[config.mk]
export PLATFORM = asap7
export DESIGN_NAME = mem_arbiter
export DESIGN_NICKNAME = d
export VERILOG_FILES = /design/src/rtl/mem_arbiter.sv
export SDC_FILE = /design/constraint.sdc
export NUM_CORES = 1
export LEC_CHECK = 0
export BUFFER_PORTS_ARGS = -buffer_cell BUFx2_ASAP7_75t_R
export CAP_MARGIN = 20
export CORE_MARGIN = 2
export CORE_UTILIZATION = 53
export CORNER = TC
export DETAILED_ROUTE_END_ITERATION = 6
export PLACE_DENSITY_LB_ADDON = 0.2
export SYNTH_ARGS = -nofsm -noshare
export SYNTH_HDL_FRONTEND = slang
export SYNTH_SLANG_ARGS = --single-unit
[constraint.sdc]
# times in ps, capacitances in fF
create_clock -name clk -period 310 [get_ports clk]
set_input_delay 62 -clock clk [delete_from_list [all_inputs] [get_ports clk]]
set_output_delay 62 -clock clk [all_outputs]
set_load 5 [all_outputs]
[src/rtl/mem_arbiter.sv]
// Single-port RAM arbiter between instruction fetch and data access.
// Data wins ties; one transaction in flight, aborted after TIMEOUT_CYC waits.
module mem_arbiter #(
    parameter int TIMEOUT_CYC = 255
) (
    input  logic        clk,
    input  logic        rst,
    input  logic        ice,
    input  logic [31:0] iaddr,
    output logic [31:0] inst,
    input  logic        dce,
    input  logic [31:0] daddr,
    input  logic [3:0]  we,
    input  logic [31:0] din,
    output logic [31:0] dm,
    input  logic        flush,
    output logic        ram_ce,
    output logic [31:0] ram_addr,
    output logic [3:0]  ram_we,
    output logic [31:0] ram_wdata,
    input  logic [31:0] ram_rdata,
    input  logic        ram_ack,
    output logic        stallreq_arb,
    output logic        bus_err
);

    typedef enum logic [1:0] {IDLE, D_WAIT, I_WAIT} state_t;

    localparam logic [7:0] LAST_WAIT = 8'(TIMEOUT_CYC - 1);

    state_t     state;
    state_t     state_nx;
    logic       d_done;
    logic       i_done;
    logic       drop;
    logic [7:0] wait_cnt;
    logic       issue_d;
    logic       issue_i;
    logic       fin;
    logic       tmo;

    assign stallreq_arb = (dce & ~d_done) | (ice & ~i_done);

    always_ff @(posedge clk) begin
        if (rst) state <= IDLE;
        else     state <= state_nx;
    end

    always_comb begin
        state_nx = state;
        issue_d  = 1'b0;
        issue_i  = 1'b0;
        fin      = 1'b0;
        tmo      = 1'b0;
        unique case (state)
            IDLE: begin
                if (dce && !d_done) begin
                    issue_d  = 1'b1;
                    state_nx = D_WAIT;
                end else if (ice && !i_done && !flush) begin
                    issue_i  = 1'b1;
                    state_nx = I_WAIT;
                end
            end
            D_WAIT, I_WAIT: begin
                // an ack in the final wait cycle beats the timeout
                if (ram_ack) begin
                    fin      = 1'b1;
                    state_nx = IDLE;
                end else if (wait_cnt == LAST_WAIT) begin
                    tmo      = 1'b1;
                    state_nx = IDLE;
                end
            end
            default: state_nx = IDLE;
        endcase
    end

    always_ff @(posedge clk) begin
        if (rst) begin
            ram_ce    <= 1'b0;
            ram_addr  <= 32'h0;
            ram_we    <= 4'h0;
            ram_wdata <= 32'h0;
            inst      <= 32'h0;
            dm        <= 32'h0;
            d_done    <= 1'b0;
            i_done    <= 1'b0;
            wait_cnt  <= 8'h0;
            bus_err   <= 1'b0;
            drop      <= 1'b0;
        end else begin
            bus_err <= 1'b0;
            // pipeline advanced: forget completions so new requests issue
            if (!stallreq_arb) begin
                d_done <= 1'b0;
                i_done <= 1'b0;
            end
            drop <= (state == I_WAIT) && (state_nx == I_WAIT) && (drop || flush);
            if (issue_d) begin
                ram_ce    <= 1'b1;
                ram_addr  <= daddr;
                ram_we    <= we;
                ram_wdata <= din;
                wait_cnt  <= 8'h0;
            end else if (issue_i) begin
                ram_ce   <= 1'b1;
                ram_addr <= iaddr;
                ram_we   <= 4'h0;
                wait_cnt <= 8'h0;
            end else if (fin) begin
                ram_ce   <= 1'b0;
                wait_cnt <= 8'h0;
                if (state == D_WAIT) begin
                    if (ram_we == 4'h0) dm <= ram_rdata;
                    d_done <= 1'b1;
                end else if (!(drop || flush)) begin
                    inst   <= ram_rdata;
                    i_done <= 1'b1;
                end
            end else if (tmo) begin
                ram_ce   <= 1'b0;
                bus_err  <= 1'b1;
                wait_cnt <= 8'h0;
                if (state == D_WAIT) begin
                    dm     <= 32'h0;
                    d_done <= 1'b1;
                end else begin
                    inst   <= 32'h0;
                    i_done <= 1'b1;
                end
            end else if (state != IDLE) begin
                wait_cnt <= wait_cnt + 8'h1;
            end
        end
    end

endmodule

* After elaboration in Yosys (flattened, before gate mapping)
Cells that the tools add are included.
Word-level totals: latch bits 0, logic and storage cells 95, input port bits 138, memory bits (read-only) 0, output and inout port bits 135, register bits 147, memories 0, RAM bits 0
Operators by class: reductions and logical operators 20, add/sub/neg operators 1, equality and inequality tests 6, magnitude comparators 0, bitwise gates (word level) 8, shift-type cells 0, divide/modulo/power cells 0, multiply operators 0, mux-type cells 48
Operator list (number):
- two-way mux 32 bit | 12
- two-way mux 1 bit | 29
- AND reduction 5 bit | 2
- adder 8 x 1 -> 8 bit (second input constant) | 1
- equality test 8 bit (second input constant) | 1
- two-way mux 2 bit | 4
- two-way mux 4 bit | 2
- nonzero test 2 bit | 3
- logical AND 1 bit | 5
- NOT 1 bit | 5
- OR reduction 5 bit | 1
- equality test 2 bit (second input constant) | 2
- logical NOT 4 bit | 1
- case mux 2 bit (2 select lines) | 1
- nonzero test 4 bit | 1
- OR reduction 4 bit | 1
- logical NOT 1 bit | 3
- AND 1 bit | 2
- equality test 2 x 1 -> 1 bit (second input constant) | 1
- logical NOT 2 bit | 1
- != test 2 x 1 -> 1 bit (second input constant) | 1
- != test 2 bit (second input constant) | 1
- OR reduction 2 bit | 1
- logical OR 1 bit | 1
- bitwise OR 1 bit | 1

* Longest topological paths before layout
Gate-level depths: netlist of the first run.
depth in word-level cells 9, gate-level depth with buffers 7, depth with buffers taken out 4

* Least setup slack after synthesis of the first run
No wires, ideal clock.
path type input port to flip-flop, from input ram_ack, to register dm[19], arrival time 218.7 ps, stages on the path 6, setup time 20.0 ps, required time 290.0 ps, buffers on the path 2, path slack 71.3 ps, path through BUFx3 > INVx1 > AND5x2 > BUFx2 > OA211x2 > AO21x1
On the way: cells in the longest elaborated chain, start to end 4, elaborated cells between the ends (all ways) 8, classes of those cells eq/ne (1); mux (5); reduce/logical (2)
RTL lines:
- start, declared | line 22 | input logic ram_ack,
- two-way mux 1 bit | line 67 | if (ram_ack) begin
- two-way mux 1 bit | line 55 | unique case (state)
- != test 2 x 1 -> 1 bit (no line) / nonzero test 2 bit (equally long branches)
- AND reduction 5 bit (no line)
- end signal, assigned | line 115 | if (ram_we == 4'h0) dm <= ram_rdata;
- end, declared | line 15 | output logic [31:0] dm,
Several ways; a longest one is shown, not always the timed one. A chain may end at the register's enable or synchronous reset.

* Worst setup path in the final report of the first run
from register d_done, to output stallreq_arb
On the way: cells in the longest elaborated chain, start to end 3
RTL lines:
- start, declared | line 33 | logic d_done;
- start signal, assigned | line 87 | d_done <= 1'b0;
- start signal, assigned | line 96 | d_done <= 1'b0;
- start signal, assigned | line 116 | d_done <= 1'b1;
- NOT 1 bit | line 42 | assign stallreq_arb = (dce & ~d_done) | (ice & ~i_done);
- AND 1 bit | line 42
- bitwise OR 1 bit | line 42
- end, declared | line 23 | output logic stallreq_arb,
No other way between the ends.

==> summary.txt, run 1 <==
Cells and area
  • Syn-to-layout area delta: 23.9%
  • Number of nets in the finished design: roughly 1200
  • Sequential cell area: roughly 43 µm²
  • Fraction of the core area covered by cells at the end of the flow: 0.672
  • Leading cell type in the layout, fill and taps excluded: BUFx2_ASAP7_75t_R
  • Count of filler cells inserted in the layout: approximately 1100
  • Share of cells above drive strength 1: 0.484
  • Antenna diode instance count: 0
  • Combined area of the multi-input logic cells: 52.6 µm²
  • Most frequent cells in the layout: BUFx2_ASAP7_75t_R (272), DFFHQNx1_ASAP7_75t_R (147), INVx1_ASAP7_75t_R (139)

Setup path
  • Category of the worst setup path launch point: flip-flop
  • Start point of the critical path: d_done
  • Reg-to-reg critical path startpoint: state[1]
  • Peak fanout along the critical path: 5
  • CP top delay family: flip-flops
  • Endpoint of the lowest-slack register-to-register path: inst[6]
  • CP Class: reg2out
  • Number of cells on the worst reg-to-reg path: 5
  • Cell repeated most along the worst path: NAND2x1_ASAP7_75t_R
  • Worst endpoint data arrival time: 227 ps
  • Critical path buffers and inverters: 1
  • Slowest stage delay, CP: 62 ps
  • List of cells traversed by the critical path: NAND2x1 -> NAND2x1 -> BUFx2
  • R2r setup slk: 27 ps
  • Data required time of the worst path: 248 ps
  • Endpoint type of the worst setup path: primary output
  • Cell type of the slowest stage on the worst timing path: DFFHQNx1_ASAP7_75t_R

GRT
  • Overall Global Routing Usage: 0.0954
  • Maximum number of pins on one net before global-route repair: 70
  • Residual overflow from global routing: 0
  • Number of global-route vias before repair: 7965
  • Global-route wire length before repair: approximately 4200 µm
  • M4 Track Usage GR: 0.0590
  • M3 usage in global routing: 0.179
  • Global routing's busiest layer: M2
  • M2 global-route usage: 0.188

Clock network
  • CTS clk-pin slew, worst paths: 16 ps
  • Number of H-tree levels: 4
  • Number of clock buffers inserted by TritonCTS: 17
  • Skew-Pair Late Insertion Delay: 84 ps
  • CTS root buffer: BUFx4_ASAP7_75t_R
  • CTS-repair resized insts: 0
  • Clk buf depth: 2
  • Clock tree from TritonCTS: done
  • Count of clock tree sinks: 147

STA
  • Final Setup Violations: 0
  • Count of pins over their slew limit: 0
  • Slew at the pin with the worst max-slew slack: 174 ps
  • Worst-case clock skew: 6.06 ps
  • Accumulated negative setup slack: 0 ps
  • Fraction of the cycle the final worst path needs: 0.933
  • Setup repair after global routing missed its margin: false
  • Headroom to the max-slew limit: 0.457
  • Hold violation total from the final report: 0
  • Fin crit period: 289 ps
  • Achievable clock frequency: approximately 3.5 GHz

Die
  • Die outline width: 18.3 µm
  • Vertical extent of the die: 18.3 µm
  • Number of placement rows: 52
  • Count of pins on the block boundary: approximately 270
  • Initial standard-cell utilization of the core: 0.542
  • Core region area: 199 µm²
  • Total die area: roughly 330 µm²

Logic synthesis
  • Fraction of post-synthesis cell area in the top cell type by area: 0.396
  • Largest area contributor in the netlist: DFFHQNx1_ASAP7_75t_R
  • Yosys Warn Count: 1
  • Post-Syn Nets: 999
  • Number of storage elements in the synthesis netlist: around 150
  • Register area share after synthesis: 0.396
  • Dominant synthesized flop cell: DFFHQNx1_ASAP7_75t_R
  • Syn avg cell area: 0.126 µm²
  • Gate Count Post-Synth: 861
  • Ys async rst share: 0
  • Leading cell types by total area after synthesis: DFFHQNx1_ASAP7_75t_R (40%), OA211x2_ASAP7_75t_R (7.0%), INVx1_ASAP7_75t_R (5.7%)
  • Netlist area before placement: 108 µm²
  • Number of unique standard cell types used by synthesis: 28

Pwr
  • Cell Pwr Density: 11900 nW/µm²
  • IR Drop Worst-Case VDD: 0.00478 V
  • Lkg Pwr: 126 nW

Worst hold path
  • Worst Hold Depth: 3
  • Endpoint with the worst hold slack: ram_we[3]
  • Kind of path behind the tightest hold check: in2reg
  • Startpoint of the tightest hold check path: we[3]

Route
  • Routed length per instance: 2.27 µm
  • Total number of vias: ~8600
  • Remaining antenna violation count: 0
  • Remaining design rule violation count: 0
  • Iteration-0 DRC Markers: 230
  • Per-cell via count in the routed design: 7.09
  • Iteration count of the initial detailed-routing pass: 4
  • Routed wire length: 2740 µm

Place
  • GP Congestion: 0.566
  • Final HPWL from detailed placement: 2040 µm
  • Total of buffers placed on input and output ports: about 270

Outcome
  • Run status: finished, final reports clean

Flow run
  • # Max-Cap Violations: 0
## stage by stage
| stage | area (µm²) | hold slack, ps | total power [mW] | worst slack, ps | cells |
|---|---|---|---|---|---|
| global placement | 127 | 67.3 | 0.964 | 40.1 | 1174 |
| detailed placement | 127 | 68.0 | 0.965 | 34.6 | 1174 |
| CTS | 134 | 1.74 | 1.61 | 18.4 | 1206 |
| global route | 134 | 0.788 | 1.64 | 9.06 | 1207 |
| finish | 134 | 3.95 | 1.60 | 20.8 | 1207 |
| floorplan | 108 | 66.5 | 0.885 | 71.3 | 861 |
## how the worst max path moves through the flow
stage                         endpoint  slack, ps  cells past startpoint
after global placement         inst[2]         40                      5
after floorplan                 dm[19]         71                      6
after detailed placement       inst[5]         35                      5
after global routing      stallreq_arb          9                      3
final                     stallreq_arb         21                      3
after CTS                 stallreq_arb         18                      3
## Yosys cell counts, types with 2 or more instances
cell and instances:
AND3x1_ASAP7_75t_R 6, AND5x1_ASAP7_75t_R 33, BUFx2_ASAP7_75t_R 70, BUFx3_ASAP7_75t_R 10
AND4x1_ASAP7_75t_R 37, OA21x2_ASAP7_75t_R 36, NAND2x1_ASAP7_75t_R 11, OR2x2_ASAP7_75t_R 2
NOR2x1_ASAP7_75t_R 66, XOR2x2_ASAP7_75t_R 4, AOI211x1_ASAP7_75t_R 32, OA211x2_ASAP7_75t_R 65
AO21x2_ASAP7_75t_R 58, AND2x2_ASAP7_75t_R 38, XNOR2x2_ASAP7_75t_R 2, DFFHQNx1_ASAP7_75t_R 147
INVx1_ASAP7_75t_R 140, OR3x1_ASAP7_75t_R 37, AO21x1_ASAP7_75t_R 11, OAI21x1_ASAP7_75t_R 6
AOI21x1_ASAP7_75t_R 38, OR4x1_ASAP7_75t_R 3, BUFx6f_ASAP7_75t_R 3, NOR3x1_ASAP7_75t_R 2
## state kept, by name (all words and copies together) (netlist names)
register and flops:
inst 32, i_done 1, drop 1, wait_cnt 8, ram_ce 1, dm 32, bus_err 1, ram_addr 32
ram_we 4, state 2, ram_wdata 32, d_done 1
## timing repair
action,4_1_cts,5_1_grt
endpoints found under the hold margin,0,1
hold buffers,0,1
setup buffers,0,0
## area by class of cell
cell class / count / share of cell area
Inverter: 140 / 0.0458
Clock buffer: 25 / 0.0436
Timing Repair Buffer: 294 / 0.167
Sequential cell: 147 / 0.320
Tap cell: 104 / 0.0226
Multi-Input combinational cell: 490 / 0.393
Clock inverter: 7 / 0.00859
## routing by layer
layer | share of wire | routed length (µm)
M6 | 0 | 0
M7 | 0 | 0
M3 | 0.46 | 1250
M2 | 0.34 | 932
M5 | 0.069 | 188
M4 | 0.13 | 368
## logic make-up (layout without fill, tap and decap cells)
| group | after synthesis | after routing | share of synthesized area |
|---|---|---|---|
| buffers and inverters | 224 | 466 | 0.117 |
| DFF | 147 | 147 | 0.396 |
| and+or+nand+nor | 238 | 238 | 0.211 |
| AOI/OAI and AO/OA | 246 | 246 | 0.267 |
| xor gates and xnor gates | 6 | 6 | 0.00890 |
## where the power goes
| group | leakage (nW) | total (mW) | switching (mW) | internal, mW |
|---|---|---|---|---|
| Clock | 9.88 | 0.655 | 0.241 | 0.414 |
| Sequential | 32.7 | 0.622 | 0.0150 | 0.607 |
| Combinational | 83.4 | 0.324 | 0.193 | 0.131 |
| Total | 126 | 1.60 | 0.450 | 1.15 |
## worst register-to-register path: stages, from the launching register on
cell                  delay, ps
DFFHQNx1_ASAP7_75t_R         76
INVx1_ASAP7_75t_R            22
AND2x2_ASAP7_75t_R           62
OAI21x1_ASAP7_75t_R          39
BUFx6f_ASAP7_75t_R           37
AO21x2_ASAP7_75t_R           42
(Power assumes the default switching activity.)
==> run 2: changes to the inputs <==
--- a/config.mk
+++ b/config.mk
@@ -7,2 +7,3 @@
 export LEC_CHECK = 0
+export ABC_CLOCK_PERIOD_IN_PS = 310
 export BUFFER_PORTS_ARGS = -buffer_cell BUFx2_ASAP7_75t_R
==> constraint.sdc (replaced) <==
# times in ps, capacitances in fF
create_clock -name clk -period 310 [get_ports clk]
set_input_delay 77.5 -clock clk [delete_from_list [all_inputs] [get_ports clk]]
set_output_delay 77.5 -clock clk [all_outputs]
set_load 5 [all_outputs]
==> run 2 against run 1 <==
Effect of this change:
- critical endpoint unchanged
- clock skew decreased by 0.93 ps
- critical path type unchanged
- count of clock-buffer cells in the layout down 3
- highest routed layer unchanged
- critical path depth did not move
- routed wire length is 1.2% higher
==> summary.txt, run 2 (same netlist as run 1, synthesis figures left out) <==
Outcome
  • Run status: finished, final reports clean

Clock network
  • Clock tree from TritonCTS: done
  • CTS root buffer: BUFx4_ASAP7_75t_R
  • Skew-Pair Late Insertion Delay: 84 ps (about the same)
  • Clk buf depth: 2 (unchanged)
  • Number of clock buffers inserted by TritonCTS: 17 (unchanged)
  • Number of H-tree levels: 4 (unchanged)
  • CTS clk-pin slew, worst paths: 16 ps (about the same)
  • Quantity of hold-fixing buffers added after cts: 0 (unchanged)
  • Count of clock tree sinks: 147 (unchanged)

Worst hold path
  • Startpoint of the tightest hold check path: we[1]
  • Kind of path behind the tightest hold check: in2reg
  • Worst Hold Depth: 3 (unchanged)
  • Endpoint with the worst hold slack: ram_we[1]

Place
  • GP Congestion: 0.562 (-0.69%)
  • Total of buffers placed on input and output ports: 272 (unchanged)
  • Worst setup timing slack at the placement stage: 38.6 ps (+4.05 ps)
  • Final HPWL from detailed placement: 2060 µm (+1.4%)

STA
  • Fraction of the cycle the final worst path needs: 0.969 (+0.0358)
  • Achievable clock frequency: 3.33 GHz (-3.7%)
  • Setup repair after global routing missed its margin: false
  • Fin crit period: 300 ps (+11.1 ps)
  • Count of pins over their slew limit: 0 (unchanged)
  • Headroom to the max-slew limit: 0.549 (+0.0917)
  • Fin worst setup slack: 9.71 ps (-11.1 ps)
  • Slew at the pin with the worst max-slew slack: 144 ps (-29.4 ps)
  • Hold violation total from the final report: 0 (unchanged)
  • Accumulated negative setup slack: 0 ps (unchanged)
  • Worst-case clock skew: 5.13 ps (-0.925 ps)
  • Final Setup Violations: 0 (unchanged)

Pwr
  • Cell Pwr Density: 11400 nW/µm² (-4.7%)
  • Power share of the sequential group: 0.409 (+0.020)
  • Int Pwr: 1.07 mW (-7.5%)
  • Clock network fraction of design power: 0.376 (-0.033)
  • IR Drop Worst-Case VDD: 0.00408 V (-14%)
  • Combinational Power Share: 0.215 (+0.013)
  • Switching power as a share of total power: 0.299 (+0.0186)
  • Switch Pwr: 455 µW (+1.3%)
  • Lkg Pwr: 125 nW (-0.82%)

Cells and area
  • Number of nets in the finished design: 1232 (+0.33%)
  • Antenna diode instance count: 0 (unchanged)
  • Share of cells above drive strength 1: 0.488 (+0.00367)
  • Most frequent cells in the layout: BUFx2_ASAP7_75t_R (271), DFFHQNx1_ASAP7_75t_R (147), INVx1_ASAP7_75t_R (139)
  • Leading cell type in the layout, fill and taps excluded: BUFx2_ASAP7_75t_R
  • Syn-to-layout area delta: 23.5%

GRT
  • Maximum number of pins on one net before global-route repair: 79 (+13%)
  • Number of global-route vias before repair: 8053 (+1.1%)
  • Residual overflow from global routing: 0 (unchanged)
  • Global-route wire length before repair: 4240 µm (+1.6%)
  • Overall Global Routing Usage: 0.0971 (+0.00167)

Die
  • Count of pins on the block boundary: 273 (unchanged)
  • Vertical extent of the die: 18.3 µm (unchanged)
  • Core region area: 199 µm² (unchanged)
  • Number of placement rows: 52 (unchanged)
  • Total die area: 334 µm² (unchanged)
  • Initial standard-cell utilization of the core: 0.542 (unchanged)
  • Die outline width: 18.3 µm (unchanged)

Setup path
  • Reg-to-reg critical path startpoint: state[1]
  • Start point of the critical path: d_done
  • Number of cells on the worst reg-to-reg path: 5 (unchanged)
  • Endpoint type of the worst setup path: primary output
  • CP Class: reg2out
  • Worst endpoint data arrival time: 223 ps (-4 ps)
  • List of cells traversed by the critical path: NAND2x2 -> NAND2x1 -> BUFx2
  • Data required time of the worst path: 233 ps (-15 ps)
  • Cell type of the slowest stage on the worst timing path: DFFHQNx1_ASAP7_75t_R
  • Category of the worst setup path launch point: flip-flop
  • Peak fanout along the critical path: 6 (+1)
  • R2r setup slk: 35 ps (+8 ps)
  • Slowest stage delay, CP: 66 ps (+4 ps)
  • Endpoint of the lowest-slack register-to-register path: inst[3]

Route
  • Per-cell via count in the routed design: 7.03 (-0.83%)
  • Iteration count of the initial detailed-routing pass: 4 (unchanged)
  • Total number of vias: 8511 (-0.50%)
  • Routed length per instance: 2.28 µm (+0.84%)
  • Remaining antenna violation count: 0 (unchanged)
  • Iteration-0 DRC Markers: 293 (+27%)
  • Remaining design rule violation count: 0 (unchanged)
  • Routed wire length: 2770 µm (+1.2%)

Flow run
  • # Max-Cap Violations: 0 (unchanged)
==> run 2: cell types whose count changed in the layout (fill, tap and decap cells not counted), moves of 2 or more <==
cell,delta
BUFx3_ASAP7_75t_R,+6
BUFx6f_ASAP7_75t_R,-3
BUFx24_ASAP7_75t_R,-2
BUFx4f_ASAP7_75t_R,+2
INVx3_ASAP7_75t_R,+2
NAND2x1_ASAP7_75t_R,-2
NAND2x2_ASAP7_75t_R,+2
==> run 2: cell type report <==
type	instances	area (µm²)
fillers	1128	65.8
multi-input cells	490	52.8
flip-flops and latches	147	42.9
repair buffers	298	22.8
inverters	140	6.14
clock buffers	22	4.59
well taps	104	3.03
clock inverters	10	1.41
==> run 2: per-stage QoR <==
stage                     utilization  area, µm²  power [mW]  cells  hold WS, ps
final                           0.670        134        1.52   1211         18.7
after floorplan                     -        108       0.885    861         66.5
after global placement          0.639        127       0.967   1178         67.3
after detailed placement        0.639        127       0.969   1178         67.8
after global routing            0.670        134        1.56   1211         13.8
after CTS                       0.669        133        1.53   1210         15.5
==> run 2: worst max-delay path by stage <==
stage | endpoint | depth (start not counted) | slack, ps
floorplan | stallreq_arb | 4 | 56
global placement | inst[3] | 5 | 42
CTS | stallreq_arb | 3 | 4
detailed placement | ram_addr[1] | 6 | 39
global route | stallreq_arb | 3 | 0.2
finish | stallreq_arb | 3 | 10
==> run 2: per-layer routing <==
metal,vias up,track usage,wire (µm)
M5,0,0.0493,209
M3,589,0.182,1240
M7,-,0,0
M2,4338,0.188,954
M6,0,0,0
M4,175,0.0598,362
M1,3409,-,-
==> run 2: power by group through the flow <==
| stage | sequential [mW] | combinational (mW) | clock [mW] |
|---|---|---|---|
| finish | 0.622 | 0.327 | 0.572 |
| global route | 0.623 | 0.342 | 0.591 |
| global placement | 0.640 | 0.326 | 0 |
| CTS | 0.623 | 0.329 | 0.574 |
| detailed placement | 0.641 | 0.328 | 0 |
| floorplan | 0.638 | 0.247 | 0 |
==> run 2: critical path, delay by kind of cell, from the launching register on <==
kind          cells  cell delay, ps
flops             1              66
simple gates      2              43
buf+inv           1              29
==> run 2: what timing repair did <==
| item | CTS | global route |
|---|---|---|
| endpoints found under the setup margin | 1 | 1 |
| gates resized for setup | 1 | 1 |
| hold endpoints to repair | 0 | 0 |
| setup buffers | 0 | 1 |
